[src/rtl/uart_pkg.sv]
// Shared UART definitions: data width, TX arbiter state encoding and round-robin helper.
package uart_pkg;

    localparam int UART_DATA_W = 8;
    localparam int RR_MAX_REQ  = 8;

    typedef enum logic [1:0] {
        IDLE,
        WAIT_BUSY,
        WAIT_DONE
    } tx_arb_state_t;

    // First set bit of valid[num_req-1:0] searching upward from last+1, wrapping.
    // Returns last when nothing is valid; callers only use the result when |valid.
    function automatic logic [2:0] rr_pick(input logic [RR_MAX_REQ-1:0] valid,
                                           input logic [2:0]            last,
                                           input int unsigned           num_req);
        logic [2:0]  pick;
        logic        found;
        int unsigned idx;
        pick  = last;
        found = 1'b0;
        for (int unsigned i = 1; i <= RR_MAX_REQ; i++) begin
            idx = ({29'd0, last} + i) % num_req;
            if (!found && i <= num_req && valid[idx[2:0]]) begin
                pick  = idx[2:0];
                found = 1'b1;
            end
        end
        return pick;
    endfunction

endpackage

[src/rtl/uart_baud_gen.sv]
// Free-running baud clock-enable: txclken is high for the cycle after the divider wraps.
module uart_baud_gen #(
    parameter int CLK_DIV = 4
) (
    input  logic txclk,
    input  logic rst,
    output logic txclken
);

    localparam int             CW   = (CLK_DIV > 1) ? $clog2(CLK_DIV) : 1;
    localparam logic [CW-1:0]  WRAP = CW'(CLK_DIV - 1);

    logic [CW-1:0] cnt;

    // NOTE: registers use non-blocking assignments so every flop samples pre-edge values.
    always_ff @(posedge txclk) begin
        if (rst) begin
            cnt     <= '0;
            txclken <= 1'b0;
        end else if (cnt == WRAP) begin
            cnt     <= '0;
            txclken <= 1'b1;
        end else begin
            cnt     <= cnt + 1'b1;
            txclken <= 1'b0;
        end
    end

endmodule

[src/rtl/uart_tx_arbiter.sv]
// Round-robin arbiter sharing one UART transmitter between NUM_REQ byte producers.
// Define TXARB_BURST_EN to let a granted requester send up to MAX_BURST bytes back to back.
module uart_tx_arbiter
    import uart_pkg::*;
#(
    parameter int NUM_REQ   = 4,
    parameter int CLK_DIV   = 4,
    parameter int START_TO  = 16,
    parameter int MAX_BURST = 4
) (
    input  logic                           txclk,
    input  logic                           rst,
    input  logic [NUM_REQ-1:0]             req_valid,
    input  logic [NUM_REQ*UART_DATA_W-1:0] req_data,
    output logic [NUM_REQ-1:0]             req_ready,
    output logic [UART_DATA_W-1:0]         din,
    output logic                           wr_en,
    output logic                           txclken,
    input  logic                           tx_busy,
    output logic [$clog2(NUM_REQ)-1:0]     grant_id,
    output logic                           active,
    output logic                           err_timeout
);

    localparam int            GW     = $clog2(NUM_REQ);
    localparam int            TW     = (START_TO > 1) ? $clog2(START_TO) : 1;
    localparam logic [TW-1:0] TO_MAX = TW'(START_TO - 1);

    if (NUM_REQ < 2 || NUM_REQ > RR_MAX_REQ || MAX_BURST < 1) begin : g_bad_params
        $error("uart_tx_arbiter: NUM_REQ must be 2..8 and MAX_BURST >= 1");
    end

    tx_arb_state_t  state, next_state;
    logic [GW-1:0]  last_grant;
    logic [GW-1:0]  rr_grant;
    logic [GW-1:0]  pick;
    logic [TW-1:0]  to_cnt;
    logic           arb_go;
    logic           timeout_hit;

    uart_baud_gen #(.CLK_DIV(CLK_DIV)) u_baud (
        .txclk   (txclk),
        .rst     (rst),
        .txclken (txclken)
    );

    assign rr_grant    = GW'(rr_pick(RR_MAX_REQ'(req_valid), 3'(last_grant), NUM_REQ));
    assign arb_go      = (state == IDLE) && !tx_busy && (|req_valid);
    assign timeout_hit = (state == WAIT_BUSY) && !tx_busy && (to_cnt == TO_MAX);

`ifdef TXARB_BURST_EN
    localparam int            BW        = (MAX_BURST > 1) ? $clog2(MAX_BURST) : 1;
    localparam logic [BW-1:0] BURST_MAX = BW'(MAX_BURST - 1);

    logic [BW-1:0] burst_cnt;
    logic          burst_hold;
    logic          bursting;

    // A held burst only sticks if the owner is still asking when IDLE arbitrates.
    assign bursting = burst_hold && req_valid[grant_id];
    assign pick     = bursting ? grant_id : rr_grant;
`else
    assign pick = rr_grant;
`endif

    always_ff @(posedge txclk) begin
        if (rst) begin
            state       <= IDLE;
            active      <= 1'b0;
            din         <= '0;
            wr_en       <= 1'b0;
            grant_id    <= '0;
            err_timeout <= 1'b0;
            last_grant  <= GW'(NUM_REQ - 1);
            to_cnt      <= '0;
`ifdef TXARB_BURST_EN
            burst_cnt   <= '0;
            burst_hold  <= 1'b0;
`endif
        end else begin
            state       <= next_state;
            active      <= (next_state != IDLE);
            err_timeout <= timeout_hit;
            case (state)
                IDLE: begin
                    if (arb_go) begin
                        din      <= req_data[int'(pick)*UART_DATA_W +: UART_DATA_W];
                        grant_id <= pick;
                        wr_en    <= 1'b1;
                        to_cnt   <= '0;
`ifdef TXARB_BURST_EN
                        burst_hold <= 1'b0;
                        if (!bursting) burst_cnt <= '0;
`endif
                    end
                end
                WAIT_BUSY: begin
                    if (tx_busy) begin
                        wr_en <= 1'b0;
                    end else if (timeout_hit) begin
                        // Dropped byte still counts as this requester's turn.
                        wr_en      <= 1'b0;
                        last_grant <= grant_id;
`ifdef TXARB_BURST_EN
                        burst_cnt  <= '0;
                        burst_hold <= 1'b0;
`endif
                    end else begin
                        to_cnt <= to_cnt + 1'b1;
                    end
                end
                WAIT_DONE: begin
                    if (!tx_busy) begin
                        last_grant <= grant_id;
`ifdef TXARB_BURST_EN
                        if (req_valid[grant_id] && burst_cnt < BURST_MAX) begin
                            burst_hold <= 1'b1;
                            burst_cnt  <= burst_cnt + 1'b1;
                        end else begin
                            burst_hold <= 1'b0;
                            burst_cnt  <= '0;
                        end
`endif
                    end
                end
                default: ;
            endcase
        end
    end

    // NOTE: next_state gets a default before the case so no path infers a latch.
    always_comb begin
        next_state = state;
        case (state)
            IDLE:      if (arb_go) next_state = WAIT_BUSY;
            WAIT_BUSY: begin
                if (tx_busy)          next_state = WAIT_DONE;
                else if (timeout_hit) next_state = IDLE;
            end
            WAIT_DONE: if (!tx_busy) next_state = IDLE;
            default:   next_state = IDLE;
        endcase
    end

    always_comb begin
        req_ready = '0;
        if (arb_go) req_ready[pick] = 1'b1;
    end

endmodule

[config.mk]
export PLATFORM = ihp-sg13g2
export DESIGN_NAME = uart_tx_arbiter
export DESIGN_NICKNAME = d
export VERILOG_FILES = /design/src/rtl/uart_pkg.sv /design/src/rtl/uart_baud_gen.sv /design/src/rtl/uart_tx_arbiter.sv
export SDC_FILE = /design/constraint.sdc
export NUM_CORES = 1
export LEC_CHECK = 0
export ABC_AREA = 1
export BUFFER_PORTS_ARGS = -buffer_cell sg13g2_buf_2
export CORE_UTILIZATION = 48
export CTS_BUF_LIST = sg13g2_buf_4
export CTS_CLUSTER_SIZE = 5
export DETAILED_ROUTE_END_ITERATION = 7
export GPL_ROUTABILITY_DRIVEN = 0
export HOLD_SLACK_MARGIN = 0.1
export PLACE_DENSITY = 0.79
export SETUP_SLACK_MARGIN = 0.4
export SLEW_MARGIN = 10
export SYNTH_ARGS = -nofsm -noshare
export SYNTH_HDL_FRONTEND = slang
export SYNTH_SLANG_ARGS = --single-unit
[constraint.sdc]
create_clock -name txclk -period 1.35 [get_ports txclk]
set_clock_uncertainty 0.05 [all_clocks]
set_input_delay 0.0675 -clock txclk [delete_from_list [all_inputs] [get_ports txclk]]
set_output_delay 0.0675 -clock txclk [all_outputs]
set_load 0.03 [all_outputs]
==> flow_metrics.py, run 1 <==
metrics = {
    "final_layout": {
        "fin_nets": 396,
        "final_design_area_no_fill_sq_um": 4460,
        "multi_input_comb_area_sq_um": 1500,
        "nFillCells": 210,
        "layout.cells.most_common_list": "buf_2 (67), buf_1 (38), nand3_1 (29)",
        "area.growth.synth_to_final_pct": 61.5,
        "drive_gt1_share_pct": 39.1,
        "mostFrequentLayoutCell": "buf_2",
        "num_antenna_cells": 0,
        "sequential_cell_area_sq_um": 1180,
        "finalCoreUtilization_pct": 82.4,
    },
    "worst_setup_path": {
        "worst_setup_path_end_kind": "flop",
        "req_time_crit_path_ns": 1.38,
        "r2r_setup_slack_ns": -0.26,
        "worstRegToRegCells": 15,
        "crit_path_max_fanout": 8,
        "start_kind": "flop",
        "worst_ep_arrival_time_ns": 1.64,
        "criticalPathCategory": "flop to flop",
    },
    "placement": {
        "portBuffers": 56,
        "dpl.hpwl_microns": 4960,
        "post-place-ws_ns": -0.155,
        "placedInstanceArea_sq_um": 3530,
    },
    "timing": {
        "postLayoutSetupSlackWorst_ns": -0.255,
        "layout_worst_path_cycle_share_pct": 119,
        "finalSetupViolCount": 14,
        "drv_fanout": 0,
        "max_freq_mhz": 623,
        "final.setup.tns_ns": -2.99,
        "max_slew.worst_pin.slew_ns": 0.233,
        "slew-limit-headroom_pct": 90.7,
        "setup_repair_after_global_routing_missed_its_margin": "yes",
        "slew_violations": 0,
        "fin_crit_ns": 1.61,
        "finalHoldViolations": 0,
    },
    "synthesis": {
        "avgSynthCellArea_sq_um": 13.5,
        "synth_seq_cells": 24,
        "synth_cell_type_count": 25,
        "seq_area_frac_synth_pct": 42.5,
        "syn_inst": 204,
        "synth_warnings": 1,
        "mappedNetlistArea_sq_um": 2760,
        "ys_dominant_reg_cell": "dfrbpq_1",
    },
    "power": {
        "total_power_uw": 2200,
        "vdd_drop_max_mv": 4.39,
        "leakagePower_uw": 0.101,
        "power_density_nw_per_um2": 493,
    },
    "routing": {
        "routed_wl_microns": 7550,
        "route.detailed.drc": 0,
        "vias_per_cell": 5.12,
        "detail_route.iter0.violations": 88,
        "1st_pass_router_iterations": 4,
        "vias": 1832,
        "ant_nets": 0,
        "wl_per_cell_microns": 21.1,
    },
    "clocking": {
        "clock_path_buffers": 2,
        "clock-sinks": 24,
        "cts.clk_slew.worst_paths_ns": 0.05,
        "clock-root-buffer": "buf_4",
        "worstSkewPairLatency_ns": 0.20,
        "cts_tree": "built",
        "cts-buffers-inserted": 5,
        "cts_max_level": 2,
    },
    "die": {
        "fp.dieArea_sq_um": 12300,
        "ios": 57,
        "tap_cells": 0,
        "core_sq_um": 5410,
        "die_boundary_width_microns": 111,
        "chipHeight_microns": 111,
        "start_util_pct": 51.1,
        "core.rowCount": 19,
    },
    "global_routing": {
        "grt_overflow_total": 0,
        "number_of_antenna_violations_at_the_first_check_in_global_routing": 0,
        "total_routing_usage_gr_pct": 8.04,
        "number_of_global_route_vias_before_repair": 1712,
        "maximum_number_of_pins_on_one_net_before_global_route_repair": 9,
        "wire_length_of_the_first_global_routing_pass_microns": 10900,
    },
    "min_path": {
        "hold_path_class": "primary input to flop",
        "holdPathStages": 5,
    },
    "run_status": {
        "violations_in_the_final_reports": "setup timing",
        "status": "complete, but fails checks",
    },
    "job": {
        "reported_max_cap_violation_count": 0,
    },
}
[registers in the layout, summed over array words and instances (netlist names)]
register / cells
active: 1
wr_en: 1
grant_id: 2
state: 2
u_baud.cnt: 2
din: 8
to_cnt: 4
last_grant: 2
u_baud.txclken: 1
err_timeout: 1
[routing by layer]
layer	global-route usage (%)	vias to the layer above	wire length (microns)
Metal1	-	967	-
Metal2	21.5	801	4290
Metal3	11.9	64	3000
Metal4	0	0	264
Metal5	0	-	0
[repair_timing]
item	CTS	global route
pin swaps	17	21
resized for setup	30	43
endpoints found under the setup margin	22	26
hold endpoints to repair	12	2
hold buffers	13	2
setup buffers	22	12
[metrics by stage]
step	std cells	hold slack, ns
after global placement	301	0.190
after CTS	344	0.101
after global routing	358	0.109
after floorplan	227	0.116
after detailed placement	301	0.194
final	358	0.113
[path summary, 6_finish.rpt]
path / endpoint / from
min reg2reg: u_baud.cnt[0] / u_baud.cnt[0]
max: din[1] / last_grant[0]
max reg2reg: din[1] / last_grant[0]
min: din[6] / req_data[6]
[power breakdown]
group	switching [uW]	internal, uW	total (uW)
logic	428	406	834
registers	28.2	1030	1060
clock network	162	144	305
total	618	1580	2200
[cells in the mapped netlist (all sizes together), types with 3 or more instances]
master / n / area share [%]
nor2: 35 / 9.6
nand3: 29 / 9.5
nand2: 25 / 7.0
dfrbpq: 24 / 43
inv: 22 / 4.8
a21oi: 17 / 5.8
o21ai: 13 / 4.3
buf: 8 / 4.8
nor3: 8 / 2.6
nor2b: 7 / 2.3
and3: 3 / 1.4
nand2b: 3 / 0.98
xnor2: 3 / 1.6
[critical path, stage by stage, from the launching register on]
cell and delay (ns):
dfrbpq_2 0.24, buf_2 0.10, nand2_2 0.04, inv_2 0.03, nor2_2 0.08, nor2_2 0.06
nor2_2 0.10, nand3_1 0.12, nand3_1 0.08, nand2_2 0.11, buf_2 0.11, nor2_2 0.07
buf_8 0.10, a21oi_2 0.06, nor2b_2 0.10, nor2_1 0.05
[final cells by class]
cell class              count  area share, %
clock buffers               5           1.63
flip-flops and latches     24           26.5
multi-input cells         149           33.7
inverters                  22           3.05
tie cells                  24           3.90
clock inverters             3          0.366
repair buffers            131           30.9
[kinds of logic after synthesis]
family	after synthesis	share of synthesized area, %
and+or+nand+nor	113	34.5
xor gates and xnor gates	5	2.63
DFF	24	42.5
other	1	0.263
buffers and inverters	30	9.59
AOI/OAI and AO/OA	31	10.5
Note: power is estimated with default switching activity, not from simulation.
==> run 2, diff against run 1 <==
==> constraint.sdc (replaced) <==
create_clock -name txclk -period 1.35 [get_ports txclk]
set_clock_uncertainty 0.05 [all_clocks]
set_input_delay 0.27 -clock txclk [delete_from_list [all_inputs] [get_ports txclk]]
set_output_delay 0.27 -clock txclk [all_outputs]
set_load 0.03 [all_outputs]
==> run 2 against run 1 <==
Compared with the run above:
- the flow still finishes with violations (setup timing)
- register-to-register slack better by 0.02 ns
- final cell count is 5.9% lower
- critical path depth is 5 lower
- global-route usage is 0.75 points lower
- count of clock-buffer cells in the layout stayed put
- sequential share of layout area is 1.5 points higher
- maximum frequency is 4.0% lower
- sequential power hardly changed
- hold slack better by 0.089 ns
==> flow_metrics.py, run 2 (synthesized netlist as in run 1, its figures left out) <==
metrics = {
    "run_status": {
        "status": "complete, but fails checks",
        "violations_in_the_final_reports": "setup timing",
    },
    "timing": {
        "finalHoldViolations": 0,
        "fin_crit_ns": 1.67,
        "finalSetupViolCount": 14,
        "max_freq_mhz": 598,
        "drv_fanout": 0,
        "max_slew.worst_pin.slew_ns": 0.205,
        "slew_violations": 0,
        "layout_worst_path_cycle_share_pct": 124,
        "postLayoutSetupSlackWorst_ns": -0.323,
        "slew-limit-headroom_pct": 91.8,
        "setup_repair_after_global_routing_missed_its_margin": "yes",
    },
    "placement": {
        "dpl.hpwl_microns": 5040,
        "placedInstanceArea_sq_um": 3570,
        "portBuffers": 56,
    },
    "worst_setup_path": {
        "crit_path_max_fanout": 4,
        "start_kind": "flop",
        "crit-reg2reg-capture": "din[2]",
        "worstRegToRegCells": 14,
        "r2r_setup_slack_ns": -0.24,
        "req_time_crit_path_ns": 1.03,
        "criticalPathCategory": "flop to output pin",
        "rr_startpoint": "last_grant[0]",
        "worst_setup_path_end_kind": "output pin",
        "worst_ep_arrival_time_ns": 1.35,
    },
    "clocking": {
        "cts_tree": "built",
        "cts-buffers-inserted": 5,
        "clock-root-buffer": "buf_4",
        "cts_max_level": 2,
        "worstSkewPairLatency_ns": 0.20,
        "clock-sinks": 24,
        "cts.hold.buffers_added": 0,
        "clock_path_buffers": 2,
        "cts.clk_slew.worst_paths_ns": 0.05,
    },
    "power": {
        "leakagePower_uw": 0.110,
        "sw_frac_of_total_pct": 27.9,
        "clockPowerShare_pct": 13.8,
        "power.switching_uw": 595,
        "seqPwrFrac_pct": 49.6,
        "cellInternalPower_uw": 1540,
        "vdd_drop_max_mv": 7.58,
        "power.combinational.fraction_pct": 36.6,
        "power_density_nw_per_um2": 502,
    },
    "routing": {
        "wl_per_cell_microns": 22.1,
        "routed_wl_microns": 7430,
        "route.detailed.drc": 0,
        "1st_pass_router_iterations": 4,
        "vias": 1802,
        "ant_nets": 0,
        "vias_per_cell": 5.35,
        "detail_route.iter0.violations": 103,
    },
    "final_layout": {
        "layout.cells.most_common_list": "buf_2 (61), buf_1 (36), nand3_1 (29)",
        "largest_register_ffs": 8,
        "finalCoreUtilization_pct": 78.5,
        "final_design_area_no_fill_sq_um": 4250,
        "reg_top3": "din: 8 flops, to_cnt: 4 flops",
        "max_flop_register": "din",
        "drive_gt1_share_pct": 41.5,
        "mostFrequentLayoutCell": "buf_2",
        "fin_nets": 377,
        "area.growth.synth_to_final_pct": 53.7,
        "num_antenna_cells": 0,
    },
    "min_path": {
        "holdPathStages": 2,
        "hold_path_startpoint": "rst",
        "hold_path_class": "primary input to flop",
        "worstHoldEndpoint": "grant_id[1]",
    },
    "global_routing": {
        "maximum_number_of_pins_on_one_net_before_global_route_repair": 9,
        "number_of_antenna_violations_at_the_first_check_in_global_routing": 0,
        "total_routing_usage_gr_pct": 7.29,
        "grt_overflow_total": 0,
        "wire_length_of_the_first_global_routing_pass_microns": 9840,
        "number_of_global_route_vias_before_repair": 1584,
    },
    "die": {
        "tap_cells": 0,
        "die_boundary_width_microns": 111,
        "start_util_pct": 51.1,
        "fp.dieArea_sq_um": 12300,
        "ios": 57,
        "chipHeight_microns": 111,
        "core.rowCount": 19,
        "core_sq_um": 5410,
    },
    "job": {
        "reported_max_cap_violation_count": 0,
    },
}
run 2: cell types whose count changed in the layout (fill, tap and decap cells not counted), moves of 2 or more:
| cell | change |
|---|---|
| inv_1 | -7 |
| buf_8 | +2 |
| dlygate4sd3_1 | -14 |
| buf_1 | -2 |
| nand2_2 | -5 |
| nand2_1 | +5 |
| dfrbpq_2 | +3 |
| dfrbpq_1 | -3 |
| inv_2 | +5 |
| nor2b_2 | -4 |
| nor2b_1 | +4 |
| buf_2 | -6 |
run 2: cell type report:
| class | count | area [sq um] |
|---|---|---|
| flip-flops and latches | 24 | 1190 |
| tie cells | 24 | 174 |
| multi-input cells | 149 | 1490 |
| clock buffers | 5 | 72.6 |
| clock inverters | 1 | 5.44 |
| inverters | 22 | 145 |
| fillers | 226 | 1160 |
| repair buffers | 112 | 1170 |
run 2: worst max-delay path, cell delays in order, from the launching register on:
cell and delay [ns]:
dfrbpq_2 0.20, buf_1 0.08, xor2_1 0.15, nor2_2 0.05
nor2_2 0.08, nand3_1 0.13, nand3_1 0.11, nand3_1 0.10
buf_4 0.10, nor2_2 0.06, buf_8 0.09
run 2: metrics by stage:
step	instances	worst slack, ns	power, uW	TNS (ns)	hold WS, ns
floorplan	227	-0.0853	1460	-0.159	0.182
global placement	301	-0.188	1610	-2.13	0.194
detailed placement	301	-0.206	1620	-2.34	0.198
CTS	320	-0.262	2000	-1.94	0.183
global route	337	-0.436	2240	-4.78	0.194
finish	337	-0.323	2130	-3.08	0.202
run 2: power by group through the flow:
stage	sequential [uW]	clock, uW	combinational, uW
global placement	1070	0	547
finish	1060	295	780
CTS	1060	297	649
global route	1060	332	842
floorplan	1100	0	359
detailed placement	1070	0	552
run 2: what timing repair did:
item,4_1_cts,5_1_grt
endpoints found under the setup margin,21,23
cloned,0,0
setup buffers,13,17
gates resized for setup,26,40
pin swaps,15,12
run 2: metal layers:
| layer | share of wire, % | up-vias | routed length (microns) | global-route usage, % |
|---|---|---|---|---|
| Metal1 | - | 928 | - | - |
| Metal2 | 61 | 805 | 4560 | 21.1 |
| Metal3 | 34 | 67 | 2540 | 9.60 |
| Metal4 | 4.3 | 2 | 321 | 0 |
| Metal5 | 0.16 | - | 12 | 0 |
run 2: worst max-delay path by stage:
stage / depth (start not counted) / slack (ns) / startpoint / endpoint
3_5_place_dp: 14 / -0.21 / req_valid[0] / din[7]
2_1_floorplan: 10 / -0.09 / req_valid[0] / req_ready[0]
3_3_place_gp: 12 / -0.19 / req_valid[0] / req_ready[3]
5_1_grt: 10 / -0.44 / last_grant[0] / req_ready[2]
4_1_cts: 9 / -0.26 / last_grant[0] / req_ready[3]
6_report: 10 / -0.32 / last_grant[0] / req_ready[2]
==> run 3, diff against run 2 <==
--- a/config.mk
+++ b/config.mk
@@ -14,6 +14,7 @@
 export GPL_ROUTABILITY_DRIVEN = 0
 export HOLD_SLACK_MARGIN = 0.1
 export PLACE_DENSITY = 0.79
+export RECOVER_POWER = 25
 export SETUP_SLACK_MARGIN = 0.4
 export SLEW_MARGIN = 10
 export SYNTH_ARGS = -nofsm -noshare
==> run 3 against run 2 <==
Compared with the run above:
- the run still ends with setup timing unresolved
- total power hardly changed
- global-route usage is the same
- sequential share of layout area hardly changed
- critical path depth unchanged
- die area unchanged
- clock power is essentially flat
- sequential cell count unchanged
- final cell count stayed put
- first-iteration DRC count grew 19%
- combinational power barely moved
- sequential power about the same
- largest cell class unchanged
- highest routed layer is now Metal4
==> flow_metrics.py, run 3 (synthesized netlist as in run 1, its figures left out) <==
metrics = {
    "min_path": {
        "hold_path_class": "flop to flop",
    },
    "final_layout": {
        "area.growth.synth_to_final_pct": 53.6,
        "mostFrequentLayoutCell": "buf_2",
        "max_flop_register": "din",
        "drive_gt1_share_pct": 41.2,
        "num_antenna_cells": 0,
        "largest_register_ffs": 8,
        "multi_input_comb_area_sq_um": 1490,
        "sequential_cell_area_sq_um": 1190,
        "nFillCells": 227,
        "layout.cells.most_common_list": "buf_2 (60), buf_1 (37), nand3_1 (29)",
        "reg_top3": "din: 8 flops, to_cnt: 4 flops",
        "fin_nets": 377,
    },
    "clocking": {
        "cts_max_level": 2,
        "clock-sinks": 24,
        "cts-buffers-inserted": 5,
        "clock_path_buffers": 2,
        "cts_tree": "built",
        "cts.clk_slew.worst_paths_ns": 0.04,
        "worstSkewPairLatency_ns": 0.20,
        "clock-root-buffer": "buf_4",
    },
    "global_routing": {
        "wire_length_of_the_first_global_routing_pass_microns": 9840,
        "layer_with_the_highest_usage_after_global_routing": "Metal2",
        "grt_overflow_total": 0,
        "number_of_global_route_vias_before_repair": 1584,
        "global_route.usage.metal4_pct": 0,
        "routing_usage_on_metal2_pct": 21.1,
        "total_routing_usage_gr_pct": 7.29,
        "number_of_antenna_violations_at_the_first_check_in_global_routing": 0,
        "maximum_number_of_pins_on_one_net_before_global_route_repair": 9,
        "grtUsagemetal3_pct": 9.60,
    },
    "timing": {
        "slew_violations": 0,
        "finalHoldViolations": 0,
        "setup_repair_after_global_routing_missed_its_margin": "yes",
        "max_slew.worst_pin.slew_ns": 0.207,
        "finalSetupViolCount": 14,
        "fin_crit_ns": 1.67,
        "postLayoutSetupSlackWorst_ns": -0.323,
        "slew-limit-headroom_pct": 91.7,
        "drv_fanout": 0,
        "layout_worst_path_cycle_share_pct": 124,
        "max_freq_mhz": 598,
        "whs_ns": 0.209,
    },
    "die": {
        "start_util_pct": 51.1,
        "die_boundary_width_microns": 111,
        "tap_cells": 0,
        "core.rowCount": 19,
        "ios": 57,
        "fp.dieArea_sq_um": 12300,
        "core_sq_um": 5410,
        "chipHeight_microns": 111,
    },
    "run_status": {
        "violations_in_the_final_reports": "setup timing",
        "status": "complete, but fails checks",
    },
    "worst_setup_path": {
        "max_stage_delay_ns": 0.20,
        "timing.critical_path.cells": "buf_1 -> xor2_1 -> nor2_2 -> nor2_2 -> nand3_1 -> nand3_1 -> nand3_1 -> buf_4 -> nor2_2 -> buf_8",
        "critPathSlowestCell": "dfrbpq_2",
        "req_time_crit_path_ns": 1.03,
        "start_kind": "flop",
        "critical_path_buf_inv_count": 3,
        "worst_ep_arrival_time_ns": 1.35,
        "crit_path_max_fanout": 4,
        "worst_setup_path_end_kind": "output pin",
        "criticalPathCategory": "flop to output pin",
        "critPathTopFamily": "simple AND/OR/NAND/NOR gates",
    },
    "routing": {
        "vias": 1799,
        "wl_per_cell_microns": 22.0,
        "vias_per_cell": 5.34,
        "detail_route.iter0.violations": 123,
        "routed_wl_microns": 7430,
        "1st_pass_router_iterations": 4,
        "route.detailed.drc": 0,
        "ant_nets": 0,
    },
    "power": {
        "power_density_nw_per_um2": 502,
        "vdd_drop_max_mv": 7.59,
        "leakagePower_uw": 0.110,
    },
    "placement": {
        "post-place-ws_ns": -0.206,
        "dpl.hpwl_microns": 5040,
        "portBuffers": 56,
    },
    "job": {
        "reported_max_cap_violation_count": 0,
    },
}
==> run 3: cell count changes in the layout (fill, tap and decap cells not counted) <==
cell,change
buf_1,+1
buf_2,-1
==> run 3: cell type report <==
cell class,instances,share of cell area (%)
clock buffers,5,1.71
clock inverters,1,0.128
inverters,22,3.42
multi-input cells,149,35.1
flip-flops and latches,24,27.9
tie cells,24,4.10
repair buffers,112,27.6
==> run 3: routing by layer <==
layer | routed length (microns) | part of all wire, %
Metal5 | 0 | 0
Metal4 | 361 | 4.9
Metal3 | 2560 | 34
Metal2 | 4510 | 61
==> run 3: stage by stage <==
step / power, uW / TNS (ns) / area, sq um / utilization (%) / cells
2_1_floorplan: 1460 / -0.159 / 2980 / - / 227
3_3_place_gp: 1610 / -2.13 / 3570 / 66.0 / 301
3_5_place_dp: 1620 / -2.34 / 3570 / 66.0 / 301
4_1_cts: 2000 / -1.94 / 3890 / 71.9 / 320
5_1_grt: 2240 / -4.78 / 4250 / 78.4 / 337
6_report: 2130 / -3.08 / 4250 / 78.4 / 337
==> run 3: what timing repair did <==
action	4_1_cts	5_1_grt
gates resized for setup	26	40
hold buffers	0	0
pin swaps	15	12
hold endpoints to repair	0	0
cloned	0	0
setup buffers	13	17
endpoints found under the setup margin	21	23
==> run 3: path summary, 6_finish.rpt <==
path | depth (start not counted) | from | endpoint | slack, ns
worst max register to register | 14 | last_grant[0] | din[2] | -0.24
worst min register to register | 1 | u_baud.cnt[0] | u_baud.cnt[0] | 0.21
worst max-delay path | 10 | last_grant[0] | req_ready[2] | -0.32
worst min-delay path | 1 | u_baud.cnt[0] | u_baud.cnt[0] | 0.21
==> run 3: power breakdown <==
| part | switching (uW) | internal (uW) |
|---|---|---|
| clock network | 156 | 139 |
| logic | 413 | 367 |
| registers | 25.2 | 1030 |
==> run 3: worst register-to-register path: stages, from the launching register on <==
cell      delay (ns)
dfrbpq_2        0.20
buf_1           0.08
xor2_1          0.15
nor2_2          0.05
nor2_2          0.08
nand3_1         0.13
nand2b_1        0.15
nand2_2         0.07
buf_2           0.12
nor2_2          0.06
buf_8           0.09
nand2_1         0.04
nand3_1         0.09
nor2b_1         0.08
nor2_1          0.04
